### config.mk
export PLATFORM = ihp-sg13g2
export DESIGN_NAME = multi_channel_freq_counter
export DESIGN_NICKNAME = d
export VERILOG_FILES = /design/src/rtl/multi_channel_freq_counter.sv
export SDC_FILE = /design/constraint.sdc
export NUM_CORES = 1
export LEC_CHECK = 0
export BUFFER_PORTS_ARGS = -buffer_cell sg13g2_buf_2
export CORE_MARGIN = 25
export CORE_UTILIZATION = 56
export CTS_CLUSTER_SIZE = 5
export DETAILED_ROUTE_END_ITERATION = 8
export PLACE_DENSITY_LB_ADDON = 0.15
export SYNTH_ARGS = -nofsm -noshare
export SYNTH_HDL_FRONTEND = slang
export SYNTH_SLANG_ARGS = --single-unit
### constraint.sdc
create_clock -name clk_i -period 2.55 [get_ports clk_i]
set_clock_uncertainty 0.05 [all_clocks]
set_input_delay 0.255 -clock clk_i [delete_from_list [all_inputs] [get_ports clk_i]]
set_output_delay 0.255 -clock clk_i [all_outputs]
set_load 0.005 [all_outputs]
### src/rtl/multi_channel_freq_counter.sv
// -----------------------------------------------------------------------------
// multi_channel_freq_counter
//
// Purpose:
//   N-channel gated frequency counter. All channels count rising edges of their
//   asynchronous input over a common gate window. Windows run back-to-back with
//   no dead time. At each window end every channel is snapshotted into a shadow
//   bank. The bank is then drained as a valid/ready stream of per-channel
//   results.
//
// Ports:
//   clk_i          system clock
//   async_rst_i    asynchronous active-low reset; release expected synchronous
//   sig_i          CH_NUM asynchronous measured signals
//   enable_i       run gating; low aborts the current window
//   gate_sel_i     window = GATE_BASE / 10^sel cycles, sampled on (re)arm
//   clr_overrun_i  clears the sticky overrun flag
//   res_data_o     count of the channel currently presented
//   res_ch_o       channel index of res_data_o
//   res_ovf_o      that channel's count saturated
//   res_last_o     presented beat is the final channel
//   res_valid_o    result beat valid
//   res_ready_i    consumer accepts the beat
//   overrun_o      sticky: a snapshot was dropped because the bank was full
//   gate_active_o  a window is currently counting
// -----------------------------------------------------------------------------
module multi_channel_freq_counter #(
    parameter int  CH_NUM    = 4,
    parameter int  CNT_W     = 32,
    parameter int  GATE_BASE = 10_000_000,
    localparam int CH_IDX_W  = (CH_NUM > 1) ? $clog2(CH_NUM) : 1
) (
    input  logic                clk_i,
    input  logic                async_rst_i,
    input  logic [CH_NUM-1:0]   sig_i,
    input  logic                enable_i,
    input  logic [1:0]          gate_sel_i,
    input  logic                clr_overrun_i,
    output logic [CNT_W-1:0]    res_data_o,
    output logic [CH_IDX_W-1:0] res_ch_o,
    output logic                res_ovf_o,
    output logic                res_last_o,
    output logic                res_valid_o,
    input  logic                res_ready_i,
    output logic                overrun_o,
    output logic                gate_active_o
);

    // GATE_BASE-1 is the largest value ever loaded into the gate counter.
    localparam int GATE_W = $clog2(GATE_BASE);

    localparam logic [GATE_W-1:0] GATE_LEN0_M1 = GATE_W'(GATE_BASE - 1);
    localparam logic [GATE_W-1:0] GATE_LEN1_M1 = GATE_W'(GATE_BASE / 10 - 1);
    localparam logic [GATE_W-1:0] GATE_LEN2_M1 = GATE_W'(GATE_BASE / 100 - 1);
    localparam logic [GATE_W-1:0] GATE_LEN3_M1 = GATE_W'(GATE_BASE / 1000 - 1);

    typedef enum logic [1:0] {
        S_IDLE,
        S_ARM,
        S_GATE
    } state_t;

    state_t                r_state;
    state_t                w_state_next;
    logic [GATE_W-1:0]     r_gate_cnt;
    logic [GATE_W-1:0]     w_gate_reload;
    logic                  w_load_gate;
    logic                  w_clr_cnt;
    logic                  w_count_en;
    logic                  w_terminal;

    // Input synchroniser (two flops) plus one edge-detect history flop.
    logic [CH_NUM-1:0]     r_sync1;
    logic [CH_NUM-1:0]     r_sync2;
    logic [CH_NUM-1:0]     r_sync3;
    logic [CH_NUM-1:0]     w_edge;

    logic [CNT_W-1:0]      w_snap_cnt [CH_NUM];
    logic [CH_NUM-1:0]     w_snap_ovf;

    logic [CNT_W-1:0]      r_bank_data [CH_NUM];
    logic [CH_NUM-1:0]     r_bank_ovf;
    logic                  r_full;
    logic [CH_IDX_W-1:0]   r_ptr;
    logic                  r_overrun;
    logic                  w_last;
    logic                  w_fire;
    logic                  w_bank_free;
    logic                  w_bank_load;

    // ---------------------------------------------------------------- FSM
    always_ff @(posedge clk_i or negedge async_rst_i) begin
        if (!async_rst_i) begin
            r_state <= S_IDLE;
        end else begin
            r_state <= w_state_next;
        end
    end

    always_comb begin
        w_state_next = r_state;
        w_load_gate  = 1'b0;
        w_clr_cnt    = 1'b0;
        w_count_en   = 1'b0;
        w_terminal   = 1'b0;
        case (r_state)
            S_IDLE: begin
                w_clr_cnt = 1'b1;
                if (enable_i) begin
                    w_state_next = S_ARM;
                end
            end
            S_ARM: begin
                w_clr_cnt    = 1'b1;
                w_load_gate  = 1'b1;
                w_state_next = enable_i ? S_GATE : S_IDLE;
            end
            S_GATE: begin
                if (!enable_i) begin
                    // Abort: partial counts are discarded, bank untouched.
                    w_clr_cnt    = 1'b1;
                    w_state_next = S_IDLE;
                end else if (r_gate_cnt == '0) begin
                    // Terminal count doubles as an implicit ARM so the next
                    // window starts on the very next cycle.
                    w_terminal  = 1'b1;
                    w_load_gate = 1'b1;
                    w_clr_cnt   = 1'b1;
                end else begin
                    w_count_en = 1'b1;
                end
            end
            default: begin
                w_state_next = S_IDLE;
            end
        endcase
    end

    always_comb begin
        case (gate_sel_i)
            2'd0:    w_gate_reload = GATE_LEN0_M1;
            2'd1:    w_gate_reload = GATE_LEN1_M1;
            2'd2:    w_gate_reload = GATE_LEN2_M1;
            default: w_gate_reload = GATE_LEN3_M1;
        endcase
    end

    always_ff @(posedge clk_i or negedge async_rst_i) begin
        if (!async_rst_i) begin
            r_gate_cnt <= '0;
        end else if (w_load_gate) begin
            r_gate_cnt <= w_gate_reload;
        end else if (w_count_en) begin
            r_gate_cnt <= r_gate_cnt - GATE_W'(1);
        end
    end

    // ------------------------------------------------------- input path
    always_ff @(posedge clk_i or negedge async_rst_i) begin
        if (!async_rst_i) begin
            r_sync1 <= '0;
            r_sync2 <= '0;
            r_sync3 <= '0;
        end else begin
            r_sync1 <= sig_i;
            r_sync2 <= r_sync1;
            r_sync3 <= r_sync2;
        end
    end

    assign w_edge = r_sync2 & ~r_sync3;

    // ------------------------------------------------- per-channel counters
    generate
        for (genvar gi = 0; gi < CH_NUM; gi++) begin : g_ch
            logic [CNT_W-1:0] r_cnt;
            logic             r_ovf;
            logic             w_sat;

            assign w_sat = (r_cnt == '1);
            // The snapshot includes the edge of the terminal cycle itself.
            assign w_snap_cnt[gi] = (w_edge[gi] && !w_sat) ? r_cnt + CNT_W'(1) : r_cnt;
            assign w_snap_ovf[gi] = r_ovf | (w_edge[gi] & w_sat);

            always_ff @(posedge clk_i or negedge async_rst_i) begin
                if (!async_rst_i) begin
                    r_cnt <= '0;
                    r_ovf <= 1'b0;
                end else if (w_clr_cnt) begin
                    r_cnt <= '0;
                    r_ovf <= 1'b0;
                end else if (w_count_en) begin
                    r_cnt <= w_snap_cnt[gi];
                    r_ovf <= w_snap_ovf[gi];
                end
            end
        end
    endgenerate

    // ------------------------------------------------- shadow bank + stream
    assign w_last      = (r_ptr == CH_IDX_W'(CH_NUM - 1));
    assign w_fire      = r_full & res_ready_i;
    // A bank whose last beat is being accepted this cycle counts as empty.
    assign w_bank_free = ~r_full | (w_fire & w_last);
    assign w_bank_load = w_terminal & w_bank_free;

    always_ff @(posedge clk_i or negedge async_rst_i) begin
        if (!async_rst_i) begin
            for (int i = 0; i < CH_NUM; i++) begin
                r_bank_data[i] <= '0;
            end
            r_bank_ovf <= '0;
        end else if (w_bank_load) begin
            for (int i = 0; i < CH_NUM; i++) begin
                r_bank_data[i] <= w_snap_cnt[i];
            end
            r_bank_ovf <= w_snap_ovf;
        end
    end

    always_ff @(posedge clk_i or negedge async_rst_i) begin
        if (!async_rst_i) begin
            r_full <= 1'b0;
            r_ptr  <= '0;
        end else if (w_bank_load) begin
            r_full <= 1'b1;
            r_ptr  <= '0;
        end else if (w_fire) begin
            if (w_last) begin
                r_full <= 1'b0;
                r_ptr  <= '0;
            end else begin
                r_ptr <= r_ptr + CH_IDX_W'(1);
            end
        end
    end

    // Setting wins over clearing when both happen together.
    always_ff @(posedge clk_i or negedge async_rst_i) begin
        if (!async_rst_i) begin
            r_overrun <= 1'b0;
        end else if (w_terminal && !w_bank_free) begin
            r_overrun <= 1'b1;
        end else if (clr_overrun_i) begin
            r_overrun <= 1'b0;
        end
    end

    assign res_valid_o   = r_full;
    assign res_data_o    = r_bank_data[r_ptr];
    assign res_ovf_o     = r_bank_ovf[r_ptr];
    assign res_ch_o      = r_ptr;
    assign res_last_o    = r_full & w_last;
    assign overrun_o     = r_overrun;
    assign gate_active_o = (r_state == S_GATE);

endmodule

Word-level counts from Yosys, hierarchy flattened

Index checks and enable logic that the tools add are counted.

Bits in writable memories: 0
Memories kept: 0
Bits of input ports: 11
Logic and storage cells: 127
Bits in latches: 0
Register bits after elaboration: 306
ROM bits: 0

Reduce and logical (&&, ||, !) cells: 21
Shifts and indexed selects: 0
Equality and inequality tests: 11
Mux-type cells: 49
$mul: 0
$lt $le $gt $ge: 2
$add $sub $neg: 6
Bitwise operators: 17
Div/mod/pow operators: 0

Operators by type and width:

| cell                                                                 | count |
|---|---|
| 32-bit two-way mux                                                   | 14 |
| 32-bit by 1-bit adder with 32-bit output, second input constant      | 4 |
| 32-bit == test, second input constant                                | 4 |
| 24-bit case mux with 3 select lines                                  | 1 |
| 32-bit binary-select mux with 2-bit select                           | 1 |
| 24-bit two-way mux                                                   | 2 |
| 24-bit logical NOT                                                   | 1 |
| 24-bit by 1-bit subtractor with 24-bit output, second input constant | 1 |
| 1-bit two-way mux                                                    | 21 |
| 2-bit two-way mux                                                    | 6 |
| 2-bit nonzero test                                                   | 5 |
| 1-bit AND                                                            | 8 |
| 2-bit == test, second input constant                                 | 3 |
| 2-bit case mux with 3 select lines                                   | 1 |
| 1-bit logical AND                                                    | 5 |
| 1-bit logical NOT                                                    | 5 |
| 1-bit OR                                                             | 5 |
| 4-bit AND                                                            | 1 |
| 2-bit by 1-bit == test with 1-bit output, second input constant      | 2 |
| 2-bit logical NOT                                                    | 2 |
| 2-bit != test, second input constant                                 | 2 |
| 4-bit inverter                                                       | 1 |
| 1-bit case mux with 2 select lines                                   | 2 |
| 2-bit AND reduction                                                  | 2 |
| other kinds (7)                                                      | 7 |

Longest topological paths before layout

Gate-level depths: netlist (run 1).

Word-level depth: 7
Depth in mapped cells: 12
Depth with buffers taken out: 6

Least setup slack after synthesis (run 1)

Ideal clock, no wire load.

Kind: register to output
From: register r_ptr[0] (netlist: res_ch_o[0])
To: output res_data_o[15]
Setup slack: 0.994 ns
Arrival: 1.251 ns
Stages on the path, launching flop included: 5
Path through: dfrbpq_1 > buf_1 > buf_1 > buf_1 > mux4_1

Longest elaborated chain between the ends: 4

RTL lines:

| item                                                   | line | source |
|---|---|---|
| start, declared                                        | 84   | `logic [CH_IDX_W-1:0] r_ptr;` |
| start signal, assigned                                 | 233  | `r_ptr <= r_ptr + CH_IDX_W'(1);` |
| 2-bit inverter with 3-bit output (implied by the code) | 250  | `assign res_data_o = r_bank_data[r_ptr];` |
| 32-bit binary-select mux with 2-bit select             | 250  |  |
| 32-bit two-way mux (implied by the code) (2 in a row)  | 250  |  |
| end, declared                                          | 39   | `output logic [CNT_W-1:0] res_data_o,` |

Every way passes these cells. The select of a mux whose other input is x is not followed.

Worst setup path in the final report (run 1)

From: register r_ptr[0] (netlist: res_ch_o[0])
To: output res_data_o[14]

Same word-level chain as after synthesis.

==> flow_summary.ini, run 1 <==
[route]
wl_per_cell_um = 30.76
ant_nets = 0
vias_per_cell = 6.909
via_count = 14080
firstDrtPassIters = 6
routed_wl_um = 62680
drc = 0
drt_iter0_drc = 1020

[yosys]
synth_area_um2 = 32160
syn_nets = 1979
synthFlopType = dfrbpq_1
synth_area_leaders = dfrbpq_1 (47%), o21ai_1 (7.2%), nand2_1 (5.0%)
seq_area_frac_synth_pct = 46.62
synth_top_area_cell = dfrbpq_1
synth.most_common_cell = dfrbpq_1
post_synth.cell_area_avg_um2 = 16.34
synth_seq_cells = 306
synthCells = 1968
synth.top_cell.area_share_pct = 46.62
synth.distinct_cells = 36
yosys_warnings = 1
ys_top_cells_by_count = dfrbpq_1 (306), o21ai_1 (256), nand2_1 (222)

[sta]
rsz0062_at_grt = no
tns_ps = 0
setup_viol = 0
finalCritPeriodShare_pct = 88.99
final_hold_viol_count = 0
tightest_slew_ps = 679.5
slew_viol_final = 0
fmax_mhz = 440.7
slew-limit-headroom_pct = 72.90
whs_ps = 31.10
post-route-min-period_ps = 2269
drv_fanout = 1

[clock_tree]
cts_tree = done
root_buffer = buf_8
post-cts-setup-buffers = 0
clock_sink_count = 306
clk_latency_ps = 390
cts_buffer_depth = 3
cts_max_level = 4
ctsHoldBuffers = 5
clkTransAtPathRegs_ps = 20
cts_inserted_buffers = 79
cts_resized = 0

[pwr]
power_density_nw_per_um2 = 379.2
p_sw_uw = 2137
combPwrFrac_pct = 3.1
seq_power_share_pct = 49.3
p_leak_uw = 1.574
p_sw_share_pct = 15.86
p_int_uw = 11340
p_clk_share_pct = 47.6
ir_worst_vdd_v = 0.006218

[setup_path]
worstPathRequired_ps = 2250
start_kind = register
crit_type = reg2out
crit_path_max_fanout = 8
slowest_stage = buf_1
cp-end-kind = output port
slowest_delay_ps = 430
crit_start = res_ch_o[0]
crit_path_frequent_cell = buf_1
cp.arrival_ps = 1960
r2r_start = r_sync2[2]
path_cells = buf_1 -> buf_1 -> mux4_1 -> buf_2

[worst_hold_path]
holdCritPathClass = in2reg
min-delay-start = clr_overrun_i

[final_layout]
drive_above_1_share_pct = 9.666
n_fill_cell = 2788
antenna_cells = 0
finalNetCount = 2047
area_growth_syn_to_layout_pct = 10.52

[placement]
place.gp.congestion = 0.4880
port_buffers = 49
hpwl_um = 47810

[global_route]
grt_use_total_pct = 9.620
antenna_found_initial = 0
grt_pass1_wl_um = 97140
grt_remaining_overflow = 0
grt_pass1_vias = 14230
grt_max_degree = 17

[die]
tap_cells = 0
num_rows = 63
core_um2 = 56930
die_area_um2 = 83890
io_pins = 50
die_w_um = 289.6
die-height_um = 289.6
initial_core_util_pct = 56.49

[outcome]
violations = max-fanout violations
status = complete, but fails checks

[flow_run]
maxCapViolCount = 0
[through the flow]
stage	utilization [%]	instance area, µm²	std cells	worst slack (ps)	total power (µW)
2_1_floorplan	-	32160	1968	994.4	6928
3_3_place_gp	55.82	31780	1950	447.2	7089
3_5_place_dp	55.82	31780	1950	427.1	7097
4_1_cts	62.43	35540	2038	216.7	13510
5_1_grt	62.43	35540	2038	127.9	13770
6_report	62.43	35540	2038	280.8	13480
[path summary, 6_finish.rpt]
path | cells after the start | slack (ps) | end
hold reg to reg | 0 | 140 | r_sync2[3]
min in group asynchronous | 2 | 270 | r_bank_data[55]
hold / removal | 3 | 30 | overrun_o
max in group asynchronous | 4 | 1500 | r_bank_data[77]
setup / recovery | 4 | 280 | res_data_o[14]
setup reg to reg | 7 | 360 | g_ch[2].r_cnt[25]
[power groups by stage]
stage	logic (µW)	registers, µW	clock network, µW
detailed placement	405	6690	0
global route	461	6650	6650
finish	415	6650	6410
global placement	399	6690	0
floorplan	256	6670	0
CTS	414	6650	6440
[kinds of logic (layout without fill, tap and decap cells)]
group                     Yosys count  in the layout  share of synthesized area [%]
AOI/OAI and AO/OA                 439            439                          13.40
xor gates and xnor gates          118            118                          5.326
buffers and inverters             345            415                          9.192
DFF                               306            306                          46.62
muxes                              51             51                          4.926
and+or+nand+nor                   709            709                          20.54
[worst max-delay path, delay by kind of cell (launching register included)]
kind | cells | cell delay [ps]
buf+inv | 3 | 860
flops | 1 | 370
mux | 1 | 350
[layout by cell type (no fill, tap or decap)]
| master | count |
|---|---|
| a21oi_1 | 90 |
| xnor2_1 | 81 |
| nand4_1 | 76 |
| nand3b_1 | 10 |
| mux2_1 | 18 |
| o21ai_1 | 256 |
| nand3_1 | 72 |
| buf_4 | 11 |
| or4_1 | 8 |
| or2_1 | 11 |
| and4_1 | 24 |
| nand2_1 | 222 |
| buf_8 | 8 |
| or3_1 | 8 |
| a21oi_2 | 2 |
| nor2_1 | 61 |
| and3_1 | 23 |
| nor3_1 | 58 |
| nor2b_1 | 17 |
| buf_16 | 80 |
| dlygate4sd3_1 | 5 |
| nand2b_1 | 12 |
| nor3_2 | 11 |
| buf_1 | 174 |
| and2_1 | 59 |
| nor4_2 | 7 |
| a22oi_1 | 11 |
| buf_2 | 75 |
| nor2b_2 | 1 |
| nor2_2 | 2 |
| a221oi_1 | 3 |
| dfrbpq_1 | 306 |
| a21o_1 | 77 |
| inv_1 | 62 |
| xor2_1 | 37 |
| nor4_1 | 27 |
| mux4_1 | 33 |
[state kept, by name (all words and copies together), names as in the netlist]
signal       count
r_sync2          4
res_valid_o      1
r_state          2
g_ch.r_ovf       4
r_sync3          4
g_ch.r_cnt     128
r_bank_ovf       4
r_gate_cnt      24
r_bank_data    128
res_ch_o         2
r_sync1          4
overrun_o        1
[metal layers]
metal	routed length, µm	share of wire (%)	GRT usage (%)
Metal2	31350	50	22.90
Metal5	0	0	0
Metal3	29440	47	16.17
Metal4	1886	3.0	0.04542
[cell type report]
| cell class | instances | area, µm² | area share (%) |
|---|---|---|---|
| Inverter | 61 | 332.0 | 0.9342 |
| Timing Repair Buffer | 271 | 2326 | 6.545 |
| Clock inverter | 1 | 5.443 | 0.01532 |
| Sequential cell | 306 | 14990 | 42.18 |
| Multi-Input combinational cell | 1317 | 14210 | 39.98 |
| Clock buffer | 82 | 3676 | 10.34 |
(Power assumes the default switching activity.)
==> inputs of run 2 (changes only) <==
ABC_AREA = 1   (was unset)
==> run 2 against run 1 <==
  * The flow still finishes with violations (max-fanout violations)
  * Combinational power rose to 3.3 times the previous value
  * Sequential power grew 2%
  * Sequential share of layout area grew 4.1 points
  * Final area shrank 8.8%
  * Via count down 17%
  * Core utilization rose by 4.4 points
  * Synthesized cell count shrank 16%
  * Wire length fell by 16%
  * Register-to-register slack lost 160 ps
  * Largest power group unchanged
==> flow_summary.ini, run 2 <==
[final_layout]
top_regs = g_ch.r_cnt x128, r_bank_data x128, r_gate_cnt x24
n_fill_cell = 2256
mostFrequentLayoutCell = dfrbpq_1
multi_input_area_um2 = 10870
finalNetCount = 1904
drive_above_1_share_pct = 8.654
final_cell_mix = dfrbpq_1 (306), nand2_1 (281), o21ai_1 (237)
seqCellArea_um2 = 14990
antenna_cells = 0
area_growth_syn_to_layout_pct = 17.43
stdcell_area_um2 = 32420

[route]
drt_iter0_drc = 718
vias_per_cell = 6.193
routed_wl_um = 52960
firstDrtPassIters = 5
via_count = 11740
drc = 0
wl_per_cell_um = 27.95
ant_nets = 0

[setup_path]
cp-end-kind = output port
worstPathRequired_ps = 2250
start_kind = register
cp.arrival_ps = 2080
crit_path_max_fanout = 8
crit_type = reg2out

[die]
die-height_um = 272.0
num_rows = 58
io_pins = 50
initial_core_util_pct = 56.91
tap_cells = 0
die_w_um = 272.0
die_area_um2 = 74000
core_um2 = 48510

[global_route]
grt_pass1_wl_um = 82770
grt_pass1_vias = 12160
grt_remaining_overflow = 0
grt_max_degree = 17
grt_use_total_pct = 9.532
antenna_found_initial = 0

[placement]
hpwl_um = 40730
post-place-ws_ps = 212.4
place.gp.congestion = 0.5057
port_buffers = 49
dpl-instance-area_um2 = 28620

[yosys]
yosys_warnings = 1
synth.distinct_cells = 30
synth_area_um2 = 27610
synth.most_common_cell = dfrbpq_1
synth_area_leaders = dfrbpq_1 (54%), o21ai_1 (7.8%), nand2_1 (7.4%)
synthCells = 1656
synth_top_area_cell = dfrbpq_1
syn_nets = 1667
synth.top_cell.area_share_pct = 54.30
ys_top_cells_by_count = dfrbpq_1 (306), nand2_1 (282), o21ai_1 (237)
seq_area_frac_synth_pct = 54.30
post_synth.cell_area_avg_um2 = 16.67
synthFlopType = dfrbpq_1
synth_seq_cells = 306

[pwr]
ir_worst_vdd_v = 0.02714
power_density_nw_per_um2 = 448.6
p_leak_uw = 1.243

[clock_tree]
clkTransAtPathRegs_ps = 20
cts_buffer_depth = 3
cts_inserted_buffers = 79
root_buffer = buf_8
cts_tree = done
clk_latency_ps = 390
cts_max_level = 4
clock_sink_count = 306

[sta]
slew-limit-headroom_pct = 85.58
drv_fanout = 1
tns_ps = 0
tightest_slew_ps = 361.7
post-route-min-period_ps = 2381
final_hold_viol_count = 0
setup_viol = 0
rsz0062_at_grt = no
slew_viol_final = 0
fmax_mhz = 420.0
setup_ws_ps = 169.0
finalCritPeriodShare_pct = 93.37

[worst_hold_path]
holdCritPathClass = in2async

[outcome]
violations = max-fanout violations
status = complete, but fails checks

[flow_run]
maxCapViolCount = 0
==> run 2: cell types whose count changed in the layout (fill, tap and decap cells not counted), moves of 34 or more <==
cell and delta:
nand3_1 -38, nand2_1 +59, inv_1 +122, and2_1 -50
a21o_1 -74, xor2_1 -34, nand4_1 -63, mux2_1 +79
nor2_1 +37
==> run 2: stage by stage <==
stage | total power (µW) | util, % | hold WS (ps) | instances
CTS | 14570 | 66.79 | 50.05 | 1893
floorplan | 7524 | - | 133.6 | 1656
detailed placement | 8207 | 58.99 | 138.3 | 1804
global route | 14950 | 66.83 | 54.27 | 1895
finish | 14540 | 66.83 | 67.82 | 1895
global placement | 8175 | 58.99 | 135.8 | 1804
==> run 2: cell families (layout without fill, tap and decap cells) <==
kind of cell           Yosys count  count (layout)  synth area share (%)
AND/OR/NAND/NOR                554             554                 15.98
multiplexers                    97              97                 6.375
AO/OA/AOI/OAI                  332             332                 11.19
buffers and inverters          257             496                 6.369
XOR/XNOR                       110             110                 5.784
flip-flops                     306             306                 54.30
==> run 2: metal layers <==
| metal | track usage (%) | part of all wire (%) | routed length [µm] |
|---|---|---|---|
| Metal5 | 0 | 0 | 0 |
| Metal4 | 0.09965 | 2.6 | 1384 |
| Metal3 | 15.77 | 46 | 24240 |
| Metal2 | 22.97 | 52 | 27330 |
==> run 2: path summary, 6_finish.rpt <==
kind	start	to	slack [ps]	cells past startpoint
max in group asynchronous	async_rst_i	r_bank_data[44]	1500	5
hold / removal	async_rst_i	r_gate_cnt[1]	70	1
min in group clk_i	gate_sel_i[1]	r_gate_cnt[8]	70	3
setup reg to reg	r_gate_cnt[1]	r_bank_data[101]	200	14
hold reg to reg	r_sync1[0]	r_sync2[0]	140	0
setup / recovery	res_ch_o[1]	res_data_o[16]	170	7
==> run 2: area by class of cell <==
class                           count  share of cell area (%)
Clock buffer                       82                   11.34
Clock inverter                      1                 0.01679
Inverter                          189                   3.252
Multi-Input combinational cell   1093                   33.52
Sequential cell                   306                   46.24
Timing Repair Buffer              224                   5.636
==> run 2: timing repair <==
action | in CTS | in global routing
endpoints found under the hold margin | 6 | 0
hold buffers | 6 | 0
gates resized for setup | 1 | 2
pin swaps | 0 | 2
setup endpoints to repair | 12 | 23
setup buffers | 0 | 2
==> run 2: critical path: stages, from the launching register on <==
cell      delay (ps)
dfrbpq_1         340
inv_1            270
nor2_2           280
buf_2            220
buf_1            200
a22oi_1          190
o21ai_1           80
buf_2            110
==> run 2: where the power goes <==
part	switching [µW]	internal, µW
Clock	1770	4600
Combinational	895	475
Sequential	116	6690
Total	2780	11800
